--- config.mk ---
export PLATFORM = asap7
export DESIGN_NAME = watch_ctrl_p
export DESIGN_NICKNAME = d
export VERILOG_FILES = /design/src/rtl/watch_pkg.sv /design/src/rtl/seg7_decode.sv /design/src/rtl/watch_ctrl_p.sv
export SDC_FILE = /design/constraint.sdc
export NUM_CORES = 1
export LEC_CHECK = 0
export ABC_AREA = 1
export BUFFER_PORTS_ARGS = -buffer_cell BUFx2_ASAP7_75t_R
export CAP_MARGIN = 10
export CORE_MARGIN = 1.2
export CORE_UTILIZATION = 51
export CORNER = BC
export CTS_CLUSTER_SIZE = 8
export DETAILED_ROUTE_END_ITERATION = 12
export GPL_TIMING_DRIVEN = 0
export PLACE_DENSITY = 0.73
export RECOVER_POWER = 100
export SYNTH_ARGS = -nofsm -noshare
export SYNTH_HDL_FRONTEND = slang
export SYNTH_SLANG_ARGS = --single-unit
export TNS_END_PERCENT = 1
--- constraint.sdc ---
# times in ps, capacitances in fF
create_clock -name clk -period 270 [get_ports clk]
set_input_delay 27 -clock clk [delete_from_list [all_inputs] [get_ports clk]]
set_output_delay 27 -clock clk [all_outputs]
set_load 1 [all_outputs]
--- src/rtl/watch_pkg.sv ---
// Shared constants, types and the BCD time-increment helper for the keypad watch.
// Combinational only; nothing here carries state or flow control.
package watch_pkg;

    localparam logic [3:0] KEY_STAR       = 4'hE;
    localparam logic [3:0] KEY_HASH       = 4'hF;
    localparam logic [3:0] DIGIT_MAX      = 4'd9;
    localparam logic [3:0] BLANK          = 4'hF;
    localparam logic [3:0] H_ONE_LIMIT_20 = 4'd3;

    localparam logic [7:0] COM_OFF = 8'hFF;
    localparam logic [7:0] COM_PAT [6] = '{8'h7F, 8'hBF, 8'hDF, 8'hEF, 8'hF7, 8'hFB};

    // Largest legal digit per edit position, h_ten first.
    localparam logic [3:0] POS_LIMIT [6] = '{4'd2, 4'd9, 4'd5, 4'd9, 4'd5, 4'd9};

    typedef enum logic {ST_RUN, ST_SET} state_t;

    // Element 5 is h_ten and element 0 is s_one, so the packed value reads as HHMMSS.
    typedef logic [5:0][3:0] bcd_time_t;

    function automatic logic [2:0] pos_idx(input logic [2:0] p);
        return 3'd5 - p;
    endfunction

    function automatic bcd_time_t time_inc(input bcd_time_t t);
        bcd_time_t n = t;
        if (t[0] != 4'd9) n[0] = t[0] + 4'd1;
        else begin
            n[0] = 4'd0;
            if (t[1] != 4'd5) n[1] = t[1] + 4'd1;
            else begin
                n[1] = 4'd0;
                if (t[2] != 4'd9) n[2] = t[2] + 4'd1;
                else begin
                    n[2] = 4'd0;
                    if (t[3] != 4'd5) n[3] = t[3] + 4'd1;
                    else begin
                        n[3] = 4'd0;
                        if (t[5] == 4'd2 && t[4] == 4'd3) begin
                            n[5] = 4'd0;
                            n[4] = 4'd0;
                        end else if (t[4] == 4'd9) begin
                            n[4] = 4'd0;
                            n[5] = t[5] + 4'd1;
                        end else begin
                            n[4] = t[4] + 4'd1;
                        end
                    end
                end
            end
        end
        return n;
    endfunction

endpackage

--- src/rtl/seg7_decode.sv ---
// BCD to {a..g} segment decode, active-high; codes 10-15 are blank.
// Purely combinational, zero latency, no backpressure.
module seg7_decode (
    input  logic [3:0] bcd,
    output logic [6:0] seg
);
    always_comb begin
        seg = 7'h00;
        case (bcd)
            4'd0: seg = 7'h7E;
            4'd1: seg = 7'h30;
            4'd2: seg = 7'h6D;
            4'd3: seg = 7'h79;
            4'd4: seg = 7'h33;
            4'd5: seg = 7'h5B;
            4'd6: seg = 7'h5F;
            4'd7: seg = 7'h70;
            4'd8: seg = 7'h7F;
            4'd9: seg = 7'h7B;
            default: seg = 7'h00;
        endcase
    end
endmodule

--- src/rtl/watch_ctrl_p.sv ---
// HH:MM:SS BCD watch with keypad set/cancel, 12/24h display and a 6-digit muxed 7-seg output.
// Segment outputs are registered (latency 1 from scan index); keys are strobes and are never stalled.
module watch_ctrl_p #(
    parameter int CLK_HZ       = 1000,
    parameter int SCAN_DIV     = 1,
    parameter int BLINK_DIV    = 250,
    parameter bit SEG_ACT_HIGH = 1'b1
) (
    input  logic       clk,
    input  logic       rst,
    input  logic [3:0] keypad_input,
    input  logic       keypad_valid,
    input  logic       mode_12h,
    output logic [7:0] seg_data,
    output logic [7:0] seg_com,
    output logic       setting,
    output logic       pm,
    output logic       sec_pulse
);
    import watch_pkg::*;

    localparam int DIV_W   = (CLK_HZ    > 1) ? $clog2(CLK_HZ)    : 1;
    localparam int SCAN_W  = (SCAN_DIV  > 1) ? $clog2(SCAN_DIV)  : 1;
    localparam int BLINK_W = (BLINK_DIV > 1) ? $clog2(BLINK_DIV) : 1;
    localparam logic [7:0] SEG_OFF = SEG_ACT_HIGH ? 8'h00 : 8'hFF;

    state_t               state, state_nxt;
    bcd_time_t            time_q, temp_q, src, disp;
    logic [2:0]           pos, scan_idx;
    logic [DIV_W-1:0]     div_q;
    logic [SCAN_W-1:0]    scan_cnt;
    logic [BLINK_W-1:0]   blink_cnt;
    logic                 blink_on;
    logic [3:0]           lim, cur_digit;
    logic [6:0]           seg7;
    logic [7:0]           seg_raw;
    logic                 dp, blank_all, digit_ok;

    wire key_star  = keypad_valid && (keypad_input == KEY_STAR);
    wire key_hash  = keypad_valid && (keypad_input == KEY_HASH);
    wire key_digit = keypad_valid && (keypad_input <= DIGIT_MAX);
    wire tick      = (div_q == DIV_W'(CLK_HZ - 1));
    wire enter_set = (state == ST_RUN) && key_star;
    wire commit    = (state == ST_SET) && key_hash;

    always_ff @(posedge clk or posedge rst) begin
        if (rst) state <= ST_RUN;
        else     state <= state_nxt;
    end

    always_comb begin
        state_nxt = state;
        case (state)
            ST_RUN: if (key_star) state_nxt = ST_SET;
            ST_SET: if (key_star || key_hash) state_nxt = ST_RUN;
            default: state_nxt = ST_RUN;
        endcase
    end

    always_comb begin
        setting = (state == ST_SET);
    end

    // A commit coinciding with a tick wins; the tick is lost but still pulses.
    always_ff @(posedge clk or posedge rst) begin
        if (rst) begin
            time_q    <= '0;
            div_q     <= '0;
            sec_pulse <= 1'b0;
        end else begin
            sec_pulse <= tick;
            if (commit) begin
                time_q <= temp_q;
                div_q  <= '0;
            end else if (tick) begin
                time_q <= time_inc(time_q);
                div_q  <= '0;
            end else begin
                div_q  <= div_q + DIV_W'(1);
            end
        end
    end

    always_comb begin
        lim = POS_LIMIT[pos];
        if (pos == 3'd1 && temp_q[5] == 4'd2) lim = H_ONE_LIMIT_20;
        digit_ok = setting && key_digit && (keypad_input <= lim);
    end

    always_ff @(posedge clk or posedge rst) begin
        if (rst) begin
            temp_q <= '0;
            pos    <= 3'd0;
        end else if (enter_set) begin
            temp_q <= time_q;
            pos    <= 3'd0;
        end else if (digit_ok) begin
            temp_q[pos_idx(pos)] <= keypad_input;
            if (pos == 3'd0 && keypad_input == 4'd2 && temp_q[4] > H_ONE_LIMIT_20)
                temp_q[4] <= 4'd0;
            if (pos != 3'd5) pos <= pos + 3'd1;
        end
    end

    always_ff @(posedge clk or posedge rst) begin
        if (rst) begin
            blink_cnt <= '0;
            blink_on  <= 1'b1;
            scan_cnt  <= '0;
            scan_idx  <= 3'd0;
        end else begin
            if (enter_set) begin
                blink_cnt <= '0;
                blink_on  <= 1'b1;
            end else if (blink_cnt == BLINK_W'(BLINK_DIV - 1)) begin
                blink_cnt <= '0;
                blink_on  <= ~blink_on;
            end else begin
                blink_cnt <= blink_cnt + BLINK_W'(1);
            end
            if (scan_cnt == SCAN_W'(SCAN_DIV - 1)) begin
                scan_cnt <= '0;
                scan_idx <= (scan_idx == 3'd5) ? 3'd0 : scan_idx + 3'd1;
            end else begin
                scan_cnt <= scan_cnt + SCAN_W'(1);
            end
        end
    end

    assign pm = (time_q[5] == 4'd2) || (time_q[5] == 4'd1 && time_q[4] >= 4'd2);

    always_comb begin
        src  = setting ? temp_q : time_q;
        disp = src;
        if (!setting && mode_12h) begin
            if ({src[5], src[4]} == 8'h00) begin
                disp[5] = 4'd1;
                disp[4] = 4'd2;
            end else if ({src[5], src[4]} > 8'h12) begin
                if (src[5] == 4'd1) begin
                    disp[5] = 4'd0;
                    disp[4] = src[4] - 4'd2;
                end else if (src[4] < 4'd2) begin
                    disp[5] = 4'd0;
                    disp[4] = src[4] + 4'd8;
                end else begin
                    disp[5] = 4'd1;
                    disp[4] = src[4] - 4'd2;
                end
            end
            if (disp[5] == 4'd0) disp[5] = BLANK;
        end
        cur_digit = disp[pos_idx(scan_idx)];
        blank_all = setting && (scan_idx == pos) && !blink_on;
        dp        = (scan_idx == 3'd1) || (scan_idx == 3'd3) ||
                    (scan_idx == 3'd5 && pm && mode_12h);
        seg_raw   = blank_all ? 8'h00 : {seg7, dp};
    end

    seg7_decode u_dec (
        .bcd (cur_digit),
        .seg (seg7)
    );

    always_ff @(posedge clk or posedge rst) begin
        if (rst) begin
            seg_com  <= COM_OFF;
            seg_data <= SEG_OFF;
        end else begin
            seg_com  <= COM_PAT[scan_idx];
            seg_data <= SEG_ACT_HIGH ? seg_raw : ~seg_raw;
        end
    end

endmodule
==> results_dict.tcl, run 1 <==
set metrics [dict create \
    gp_congestion 0.5680 \
    finish.net_count 874 \
    core.rowCount 48 \
    per_cell_via_count_in_the_routed_design 6.940 \
    full_die_area_um2 247.7 \
    postSynth.asyncResetShare 1.000 \
    die_span_y_um 15.74 \
    power.share.sequential 0.381 \
    clockRootBuffer "BUFx4" \
    timing_worst_setup_path_type "reg -> reg" \
    layout-area-overhead-vs-synth_pct 12.62 \
    vias_in_the_first_global_route 6143 \
    worst_ir_drop_vdd_v 0.004802 \
    holdCritPathClass "in -> reg" \
    cp_data_required_time_ps 306 \
    max_cap_viols 0 \
    period_needed_ps 281.6 \
    timing.rr.end "seg_data[7]$_DFF_PP0_" \
    worst_r2r_path_depth 14 \
    power.share.switching 0.4138 \
    cts.htree.levels 3 \
    post_route_cells_drive_above_1_share 0.2158 \
    fill_cells 959 \
    wl_m2_um 688 \
    routed.top_layer "M6" \
    firstDrtPassIters 4 \
    ys.warnings.count 1 \
    initial_core_util 0.5270 \
    antenna_left 0 \
    clock_tree_from_tritoncts "built" \
    synth.lib_cells_used.distinct 40 \
    post-route-drc-count 0 \
    power_frac_comb 0.471 \
    holdPathStages 3 \
    core-area_um2 172.2 \
    hold_viol_final 0 \
    numPortBuffers 23 \
    finalWorstSetupSlack_ps -11.61 \
    clock_skew_ps 3.949 \
    length_of_routed_m3_wiring_um 959 \
    synthCells 731 \
    worstSetupStartpoint "setting$_DFF_PP0_" \
    holdWs_ps 2.986 \
    yosysTopAreaCellShare 0.3718 \
    clockBufferDepth 2 \
    timing.setup.tns_ps -127.5 \
    synthDominantAreaCellType "DFFASRHQNx1" \
    power.internal_w 0.001220 \
    max_slew.worst_pin.slew_ps 140.6 \
    place_inst 942 \
    dr.first_iter.drc_count 158 \
    hold_start "keypad_valid" \
    wire_length_of_the_first_global_routing_pass_um 3023 \
    synth.avg_cell_area_um2 0.1241 \
    drt-total-wl_um 1871 \
    grt_start_max_net_pins 36 \
    syn_area_um2 90.73 \
    timing.rr.start "setting$_DFF_PP0_" \
    synth.area.top_cells "DFFASRHQNx1 (37%), AO21x1 (8.4%), NOR2x1 (7.8%)" \
    clock_network_fraction_of_total_power 0.148 \
    slew_violations 0 \
    critPathCaptureType "flip-flop" \
    timing.critical_path.from_type "flip-flop" \
    worst_case_hold_path_end_point "setting$_DFF_PP0_" \
    synth.yosys.seq_area_share 0.3718 \
    detailed_placement_wirelength_estimate_um 1455 \
    grt_setup_unrepaired "true" \
    dp_worst_setup_slack_ps -14.07 \
    max_clock_freq_ghz 3.551 \
    cts_buffers 9 \
    leakage_nw 55.58 \
    worstPathMaxFanout 10 \
    layout.cells.non_filler 967 \
    numClockSinks 89 \
    die_x_um 15.74 \
    vias_post_dr 6711 \
    final_min_period_over_clock_period 1.043 \
    final_number_of_setup_violating_endpoints 16 \
    power_spent_charging_and_discharging_nets_w 0.0008609 \
    ys.flop_type "DFFASRHQNx1" \
    ioPinCount 27 \
    clk_transition_reported_paths_ps 21 \
    failing_checks "negative setup slack" \
    worst_slew_margin_rel 0.5605 \
    ys_ff_latch 89 \
    worstPathArrival_ps 318 \
    route.detailed.wl_per_inst_um 1.935 \
    insertedDiodeCount 0 \
    clk_latency_ps 51 \
    cellPowerDensity_nw_per_um2 20360 \
    reg2reg_slack_ps -12 \
    routed_length_on_m4_um 202 \
    run_status "finished with violations" \
    grt_overflow_total 0 \
    utilization 0.5935 \
    grt_usage 0.09422 \
]
==> kinds of logic (layout without fill, tap and decap cells) <==
| group | after synthesis | count (layout) | share of synthesized area |
|---|---|---|---|
| buf+inv | 166 | 216 | 0.09658 |
| simple gates | 249 | 249 | 0.2594 |
| compound gates | 215 | 215 | 0.2523 |
| flops | 89 | 89 | 0.3718 |
| other cells | 1 | 91 | 0.0004821 |
| xor+xnor | 11 | 11 | 0.01944 |
==> synth_stat cells (2+ instances only) <==
library cell / instances
AND2x2: 32
AND2x4: 2
AND3x1: 44
AND4x1: 11
AO21x1: 87
AO22x1: 8
AO32x1: 15
AOI211x1: 2
AOI21x1: 26
AOI22x1: 6
BUFx2: 26
BUFx3: 4
BUFx6f: 2
DFFASRHQNx1: 89
INVx1: 129
INVx2: 3
NAND2x1: 45
NAND2x2: 13
NAND3x1: 3
NOR2x1: 81
NOR2x2: 4
OA211x2: 3
OA21x2: 30
OAI21x1: 30
OAI22x1: 4
OR2x2: 2
OR3x1: 3
OR4x1: 3
OR5x1: 4
XOR2x2: 10
==> layer usage <==
layer / GRT usage / vias up
M7: 0 / -
M4: 0.02179 / 19
M6: 0 / 0
M2: 0.2207 / 3697
M3: 0.1984 / 417
M5: 0.01573 / 2
M1: - / 2576
==> metrics by stage <==
| step | area [µm²] | power, W |
|---|---|---|
| after global routing | 102.2 | 0.002153 |
| after detailed placement | 99.80 | 0.001757 |
| final | 102.2 | 0.002080 |
| after CTS | 102.8 | 0.002083 |
| after global placement | 99.14 | 0.001742 |
| after floorplan | 94.67 | 0.001628 |
==> worst max path at each step <==
stage,to,slack (ps)
after detailed placement,time_q[21]$_DFFE_PP0P_,-14
after global placement,blink_on$_DFFE_PP1P_,-72
after CTS,seg_data[2]$_DFF_PP0_,-10
after floorplan,blink_on$_DFFE_PP1P_,3
after global routing,seg_data[7]$_DFF_PP0_,-21
final,seg_data[7]$_DFF_PP0_,-12
==> flip-flops by register name, indices dropped and copies added (netlist names) <==
register / flops
blink_cnt: 8
blink_on: 1
div_q: 10
pos: 3
scan_idx: 3
sec_pulse: 1
seg_com: 6
seg_data: 8
setting: 1
temp_q: 24
time_q: 24
==> layout by cell type, fill, tap and decap left out, types with 2 or more instances in the layout <==
master | netlist | routed
NOR2x2 | 4 | 6
BUFx3 | 4 | 10
BUFx12 | 0 | 2
OR4x1 | 3 | 3
OAI22x1 | 4 | 4
INVx3 | 0 | 2
XOR2x2 | 10 | 10
INVx1 | 129 | 129
BUFx6f | 2 | 2
NAND2x2 | 13 | 13
BUFx2 | 26 | 53
NOR2x1 | 81 | 79
OR2x2 | 2 | 2
AND3x1 | 44 | 44
NAND2x1 | 45 | 45
AO21x1 | 87 | 87
AOI21x1 | 26 | 26
OR3x1 | 3 | 3
AND4x1 | 11 | 11
DFFASRHQNx1 | 89 | 89
AO32x1 | 15 | 15
OR5x1 | 4 | 4
AOI211x1 | 2 | 2
OA21x2 | 30 | 30
TIEHIx1 | 1 | 91
INVx2 | 3 | 3
OA211x2 | 3 | 3
AOI22x1 | 6 | 6
OAI21x1 | 30 | 30
AND2x2 | 32 | 33
BUFx4 | 0 | 9
AO22x1 | 8 | 8
NAND3x1 | 3 | 3
==> final cells by class <==
| type | count | area, µm² | share of cell area |
|---|---|---|---|
| clock inverter | 5 | 0.6561 | 0.006421 |
| inverter | 133 | 5.963 | 0.05836 |
| multi-input combinational | 475 | 48.25 | 0.4722 |
| timing repair buffer | 34 | 2.595 | 0.02540 |
| tap | 96 | 2.799 | 0.02740 |
| sequential | 89 | 33.74 | 0.3302 |
| clock buffer | 11 | 1.225 | 0.01199 |
| tie | 91 | 3.980 | 0.03896 |
| buffer | 33 | 2.974 | 0.02911 |
==> power by group through the flow <==
stage / logic, W / registers [W] / clock network (W)
after detailed placement: 0.000951 / 0.000806 / 0
after global routing: 0.00103 / 0.000801 / 0.000326
final: 0.000980 / 0.000792 / 0.000308
after floorplan: 0.000836 / 0.000792 / 0
after CTS: 0.000980 / 0.000791 / 0.000311
after global placement: 0.000935 / 0.000808 / 0
==> what timing repair did <==
| item | CTS | global route |
|---|---|---|
| hold buffers | 1 | 0 |
| endpoints found under the setup margin | 18 | 18 |
| setup buffers | 8 | 0 |
| endpoints found under the hold margin | 16 | 0 |
| resized for setup | 7 | 2 |
| pin swaps | 13 | 7 |
==> worst max-delay path, stage by stage, from the launching register on <==
cell and delay (ps):
DFFASRHQNx1 45, BUFx12 25, BUFx12f 18, NAND2x2 8, OAI21x1 15, NOR2x1 14, OAI21x1 16, AOI21x1 24
AOI21x1 14, INVx1 10, AOI21x1 9, OAI21x1 20, NAND2x1 14, AND2x2 21, NOR2x2 7
Power figures use the tool's default switching activity.
==> run 2, diff against run 1 <==
--- a/config.mk
+++ b/config.mk
@@ -6,7 +6,7 @@
 export NUM_CORES = 1
 export LEC_CHECK = 0
 export ABC_AREA = 1
-export BUFFER_PORTS_ARGS = -buffer_cell BUFx2_ASAP7_75t_R
+export BUFFER_PORTS_ARGS = -buffer_cell BUFx4_ASAP7_75t_R
 export CAP_MARGIN = 10
 export CORE_MARGIN = 1.2
 export CORE_UTILIZATION = 51
==> results_dict.tcl, run 2 (synthesis gave the netlist of run 1 again) <==
set metrics [dict create \
    post-route-drc-count 0 \
    timing_worst_setup_path_type "reg -> reg" \
    worst_ir_drop_vdd_v 0.005686 \
    post_route_cells_drive_above_1_share 0.2390 \
    leakage_nw 59.06 \
    layout.cells.non_filler 983 \
    antenna_left 0 \
    ioPinCount 27 \
    core-area_um2 172.2 \
    fill_cells 965 \
    worst_slew_margin_rel 0.6069 \
    final-seq-area_um2 33.74 \
    final_number_of_setup_violating_endpoints 13 \
    timing.critical_path.from_type "flip-flop" \
    wl_m2_um 695 \
    layout-area-overhead-vs-synth_pct 15.20 \
    worstPathArrival_ps 311 \
    grt_usage 0.09607 \
    reg_top3 "temp_q x24, time_q x24, div_q x10" \
    critical_path_buf_inv_count 6 \
    reg2reg_slack_ps -5 \
    cts.htree.levels 3 \
    die_span_y_um 15.74 \
    max_cap_viols 0 \
    clockBufferDepth 2 \
    cellPowerDensity_nw_per_um2 20130 \
    gp_congestion 0.5661 \
    place_inst 942 \
    placement.cell_area_um2 100.5 \
    worstPathMaxFanout 10 \
    core.rowCount 48 \
    timing.setup.tns_ps -36.96 \
    crit_chain "BUFx12 > BUFx12f > BUFx3 > BUFx2 > OA21x2 > OAI21x1 > AND4x1 > AO21x1 > INVx1 > AOI21x1 > INVx1 > AOI21x1" \
    firstDrtPassIters 3 \
    clock_skew_ps 3.422 \
    period_needed_ps 275.4 \
    numClockSinks 89 \
    grt_setup_unrepaired "true" \
    wire_length_of_the_first_global_routing_pass_um 3100 \
    post-route-cell-area_um2 104.5 \
    grt_overflow_total 0 \
    crit_path_max_incr_delay_ps 45 \
    cts_buffers 9 \
    clk_transition_reported_paths_ps 20 \
    clk_latency_ps 49 \
    dr.first_iter.drc_count 194 \
    finish.net_count 891 \
    hold_viol_final 0 \
    holdCritPathClass "in -> reg" \
    clock_tree_from_tritoncts "built" \
    vias_post_dr 6877 \
    drt-total-wl_um 1885 \
    run_status "finished with violations" \
    per_cell_via_count_in_the_routed_design 6.996 \
    initial_core_util 0.5270 \
    dp_worst_setup_slack_ps -13.64 \
    route.detailed.wl_per_inst_um 1.918 \
    cp_data_required_time_ps 306 \
    holdWs_ps 7.452 \
    critPathSlowestCell "DFFASRHQNx1" \
    slew_violations 0 \
    critical-path-top-delay-family "buffers and inverters" \
    max_slew.worst_pin.slew_ps 125.8 \
    multi_input_comb_area_um2 48.65 \
    full_die_area_um2 247.7 \
    vias_in_the_first_global_route 6285 \
    max_clock_freq_ghz 3.632 \
    clockRootBuffer "BUFx4" \
    routed_length_on_m4_um 192 \
    critPathCaptureType "flip-flop" \
    layout.cells.most_common "INVx1" \
    numPortBuffers 23 \
    grt_start_max_net_pins 38 \
    most-common-layout-cells "INVx1 (128), TIEHIx1 (91), DFFASRHQNx1 (89)" \
    length_of_routed_m3_wiring_um 981 \
    failing_checks "negative setup slack" \
    detailed_placement_wirelength_estimate_um 1437 \
    die_x_um 15.74 \
    insertedDiodeCount 0 \
    final_min_period_over_clock_period 1.020 \
    finalWorstSetupSlack_ps -5.353 \
]
==> run 2: cell types whose count changed in the layout (fill, tap and decap cells not counted), moves of 3 or more <==
cell     previous run  this run
BUFx4               9        32
BUFx6f              2         5
BUFx2              53        30
NAND2x2            13        19
BUFx3              10        25
NAND2x1            45        39
==> run 2: metrics by stage <==
stage                     utilization  power [W]
after floorplan                     -   0.001628
after global placement         0.5798   0.001758
after detailed placement       0.5836   0.001771
after CTS                      0.6061   0.002094
after global routing           0.6071   0.002179
final                          0.6071   0.002104
==> run 2: path summary, 6_finish.rpt <==
path | start | end | cells past startpoint
max | setting$_DFF_PP0_ | seg_data[1]$_DFF_PP0_ | 12
min | keypad_valid | setting$_DFF_PP0_ | 3
max reg2reg | setting$_DFF_PP0_ | seg_data[1]$_DFF_PP0_ | 12
min reg2reg | scan_idx[0]$_DFF_PP0_ | scan_idx[0]$_DFF_PP0_ | 0
max in group asynchronous | rst | blink_on$_DFFE_PP1P_ | 5
min in group asynchronous | rst | div_q[0]$_DFF_PP0_ | 3
==> run 2: final cells by class <==
cell class,instances,area share
buffer,33,0.02873
clock buffer,11,0.01116
clock inverter,4,0.003208
inverter,133,0.05719
multi-input combinational,475,0.4655
sequential,89,0.3228
tap,96,0.02678
tie,91,0.03808
timing repair buffer,51,0.04659
==> run 2: per-layer routing <==
metal,track usage,share of wire
M2,0.2270,0.37
M3,0.2037,0.52
M4,0.02068,0.10
M5,0.01341,0.0080
M6,0,0
M7,0,0
==> run 2: worst reg2reg max path, stage by stage (launching register included) <==
cell	delay, ps
DFFASRHQNx1	45
BUFx12	24
BUFx12f	17
BUFx3	16
BUFx2	24
OA21x2	25
OAI21x1	6
AND4x1	25
AO21x1	18
INVx1	19
AOI21x1	22
INVx1	11
AOI21x1	10
==> run 2: power breakdown <==
| group | total [W] | switching [W] | internal [W] |
|---|---|---|---|
| Sequential | 0.000793 | 0.000128 | 0.000665 |
| Clock | 0.000287 | 0.000176 | 0.000110 |
| Combinational | 0.00102 | 0.000558 | 0.000466 |
| Total | 0.00210 | 0.000862 | 0.00124 |
==> run 2: timing repair <==
action	4_1_cts	5_1_grt
setup endpoints to repair	17	22
gates resized for setup	12	7
hold endpoints to repair	18	0
hold buffers	1	0
pin swaps	25	13
setup buffers	19	6
==> run 3, diff against run 2 <==
--- a/config.mk
+++ b/config.mk
@@ -13,7 +13,6 @@
 export CORNER = BC
 export CTS_CLUSTER_SIZE = 8
 export DETAILED_ROUTE_END_ITERATION = 12
-export GPL_TIMING_DRIVEN = 0
 export PLACE_DENSITY = 0.73
 export RECOVER_POWER = 100
 export SYNTH_ARGS = -nofsm -noshare
==> results_dict.tcl, run 3 (synthesis gave the netlist of run 1 again) <==
set metrics [dict create \
    worst_ir_drop_vdd_v 0.005083 \
    hold_viol_final 0 \
    die_x_um 15.74 \
    clock_tree_from_tritoncts "built" \
    drt-total-wl_um 1822 \
    final_min_period_over_clock_period 1.004 \
    m3_usage 0.1888 \
    grt_use_m2 0.2200 \
    die_span_y_um 15.74 \
    worst_case_hold_path_end_point "setting$_DFF_PP0_" \
    wire_length_of_the_first_global_routing_pass_um 2987 \
    reg2reg_slack_ps -1 \
    full_die_area_um2 247.7 \
    hold_start "keypad_valid" \
    firstDrtPassIters 4 \
    cts.htree.levels 3 \
    most-common-layout-cells "INVx1 (129), TIEHIx1 (91), DFFASRHQNx1 (89)" \
    clockRootBuffer "BUFx4" \
    antenna_left 0 \
    path_common_cell "AOI21x1" \
    layout.cells.most_common "INVx1" \
    critPathSlowestCell "DFFASRHQNx1" \
    ioPinCount 27 \
    run_status "finished with violations" \
    dp_worst_setup_slack_ps -0.5297 \
    vias_in_the_first_global_route 6120 \
    clock_skew_ps 4.155 \
    layout-area-overhead-vs-synth_pct 13.96 \
    numClockSinks 89 \
    gp_congestion 0.6032 \
    grt_usage 0.09271 \
    timing.rr.end "seg_data[4]$_DFF_PP0_" \
    max_clock_freq_ghz 3.689 \
    worst_r2r_path_depth 14 \
    insertedDiodeCount 0 \
    timing_worst_setup_path_type "reg -> reg" \
    final_number_of_setup_violating_endpoints 3 \
    post-route-drc-count 0 \
    finish.net_count 878 \
    timing.critical_path.from_type "flip-flop" \
    cp.depth 14 \
    critPathCaptureType "flip-flop" \
    core-area_um2 172.2 \
    max_slew.worst_pin.slew_ps 265.3 \
    grt_overflow_total 0 \
    detailed_placement_wirelength_estimate_um 1425 \
    gr-max-usage-layer "M2" \
    per_cell_via_count_in_the_routed_design 6.895 \
    cts_buffers 9 \
    worstPathMaxFanout 7 \
    initial_core_util 0.5270 \
    grt_start_max_net_pins 42 \
    max_cap_viols 0 \
    worst_slew_margin_rel 0.1709 \
    dr.first_iter.drc_count 111 \
    finalWorstSetupSlack_ps -1.083 \
    grt_setup_unrepaired "true" \
    clockBufferDepth 2 \
    grtUsagem4 0.02004 \
    leakage_nw 57.71 \
    holdCritPathClass "in -> reg" \
    reg_top3 "temp_q x24, time_q x24, div_q x10" \
    core.rowCount 48 \
    vias_post_dr 6695 \
    crit_chain "BUFx6f > INVx8 > NAND2x2 > NAND2x2 > NAND2x2 > OAI21x1 > AOI21x1 > AOI21x1 > INVx1 > AOI21x1 > OAI21x1 > AOI21x1 > NAND2x1 > AOI21x1" \
    fill_cells 956 \
    clk_latency_ps 50 \
    slew_violations 0 \
    failing_checks "negative setup slack" \
    clk_transition_reported_paths_ps 20 \
    holdPathStages 3 \
    period_needed_ps 271.1 \
    post_route_cells_drive_above_1_share 0.2194 \
    timing.rr.start "setting$_DFF_PP0_" \
    crit_path_max_incr_delay_ps 51 \
    route.detailed.wl_per_inst_um 1.876 \
    numPortBuffers 24 \
    critical-path-top-delay-family "compound AO/OA/AOI/OAI gates" \
    critical_path_buf_inv_count 3 \
    cellPowerDensity_nw_per_um2 20510 \
    cp_data_required_time_ps 305 \
    worstPathArrival_ps 306 \
    utilization 0.6006 \
]
-- run 3: cell count changes in the layout (fill, tap and decap cells not counted), moves of 3 or more --
cell	before	now
BUFx2	30	9
NAND2x1	39	43
NAND2x2	19	15
NOR2x2	7	4
BUFx6f	5	1
NOR2x1	78	81
BUFx3	25	37
-- run 3: how the worst max path moves through the flow --
stage / startpoint / end / slack (ps)
after floorplan: rst / blink_on$_DFFE_PP1P_ / 3
after global placement: setting$_DFF_PP0_ / seg_data[7]$_DFF_PP0_ / 3
after detailed placement: setting$_DFF_PP0_ / seg_data[4]$_DFF_PP0_ / -0.5
after CTS: setting$_DFF_PP0_ / seg_data[4]$_DFF_PP0_ / -2
after global routing: setting$_DFF_PP0_ / seg_data[4]$_DFF_PP0_ / -12
final: setting$_DFF_PP0_ / seg_data[4]$_DFF_PP0_ / -1
-- run 3: cell type report --
type	instances	area [µm²]	area share
multi-input cells	475	48.33	0.4674
flip-flops and latches	89	33.74	0.3263
repair buffers	71	6.488	0.06275
inverters	133	5.963	0.05767
tie cells	91	3.980	0.03849
well taps	96	2.799	0.02707
clock buffers	12	1.502	0.01452
clock inverters	4	0.5978	0.005781
-- run 3: power breakdown --
part | leakage, nW | internal (W) | switching (W) | total [W]
logic | 45.8 | 0.000449 | 0.000546 | 0.000995
registers | 10.4 | 0.000665 | 0.000130 | 0.000796
clock network | 1.52 | 0.000149 | 0.000181 | 0.000331
total | 57.7 | 0.00126 | 0.000857 | 0.00212
-- run 3: worst register-to-register path, stage by stage, from the launching register on --
cell         delay, ps
DFFASRHQNx1         51
BUFx6f              23
INVx8               10
NAND2x2             11
NAND2x2             13
NAND2x2             11
OAI21x1             20
AOI21x1             19
AOI21x1             17
INVx1                9
AOI21x1             11
OAI21x1             17
AOI21x1             24
NAND2x1             11
AOI21x1             10
-- run 3: timing repair --
item / CTS / global route
resized for setup: 2 / 1
pin swaps: 5 / 6
hold buffers: 0 / 0
cloned: 1 / 0
setup endpoints to repair: 6 / 16
setup buffers: 2 / 1
-- run 3: layer usage --
layer  wire (µm)  vias up
M6             0        0
M5            30        0
M4           208       28
M3           914      407
M7             0        -
M1             -     2584
M2           669     3676
-- run 3: per-stage QoR --
step	TNS [ps]	area (µm²)	cells	hold WS [ps]	power [W]
6_report	-1.700	103.4	971	8.005	0.002121
5_1_grt	-82.51	103.4	971	5.777	0.002197
3_5_place_dp	-0.5297	101.1	951	38.75	0.001787
4_1_cts	-3.791	103.5	970	6.176	0.002119
3_3_place_gp	0	101.1	951	37.43	0.001771
2_1_floorplan	0	94.67	821	28.26	0.001628
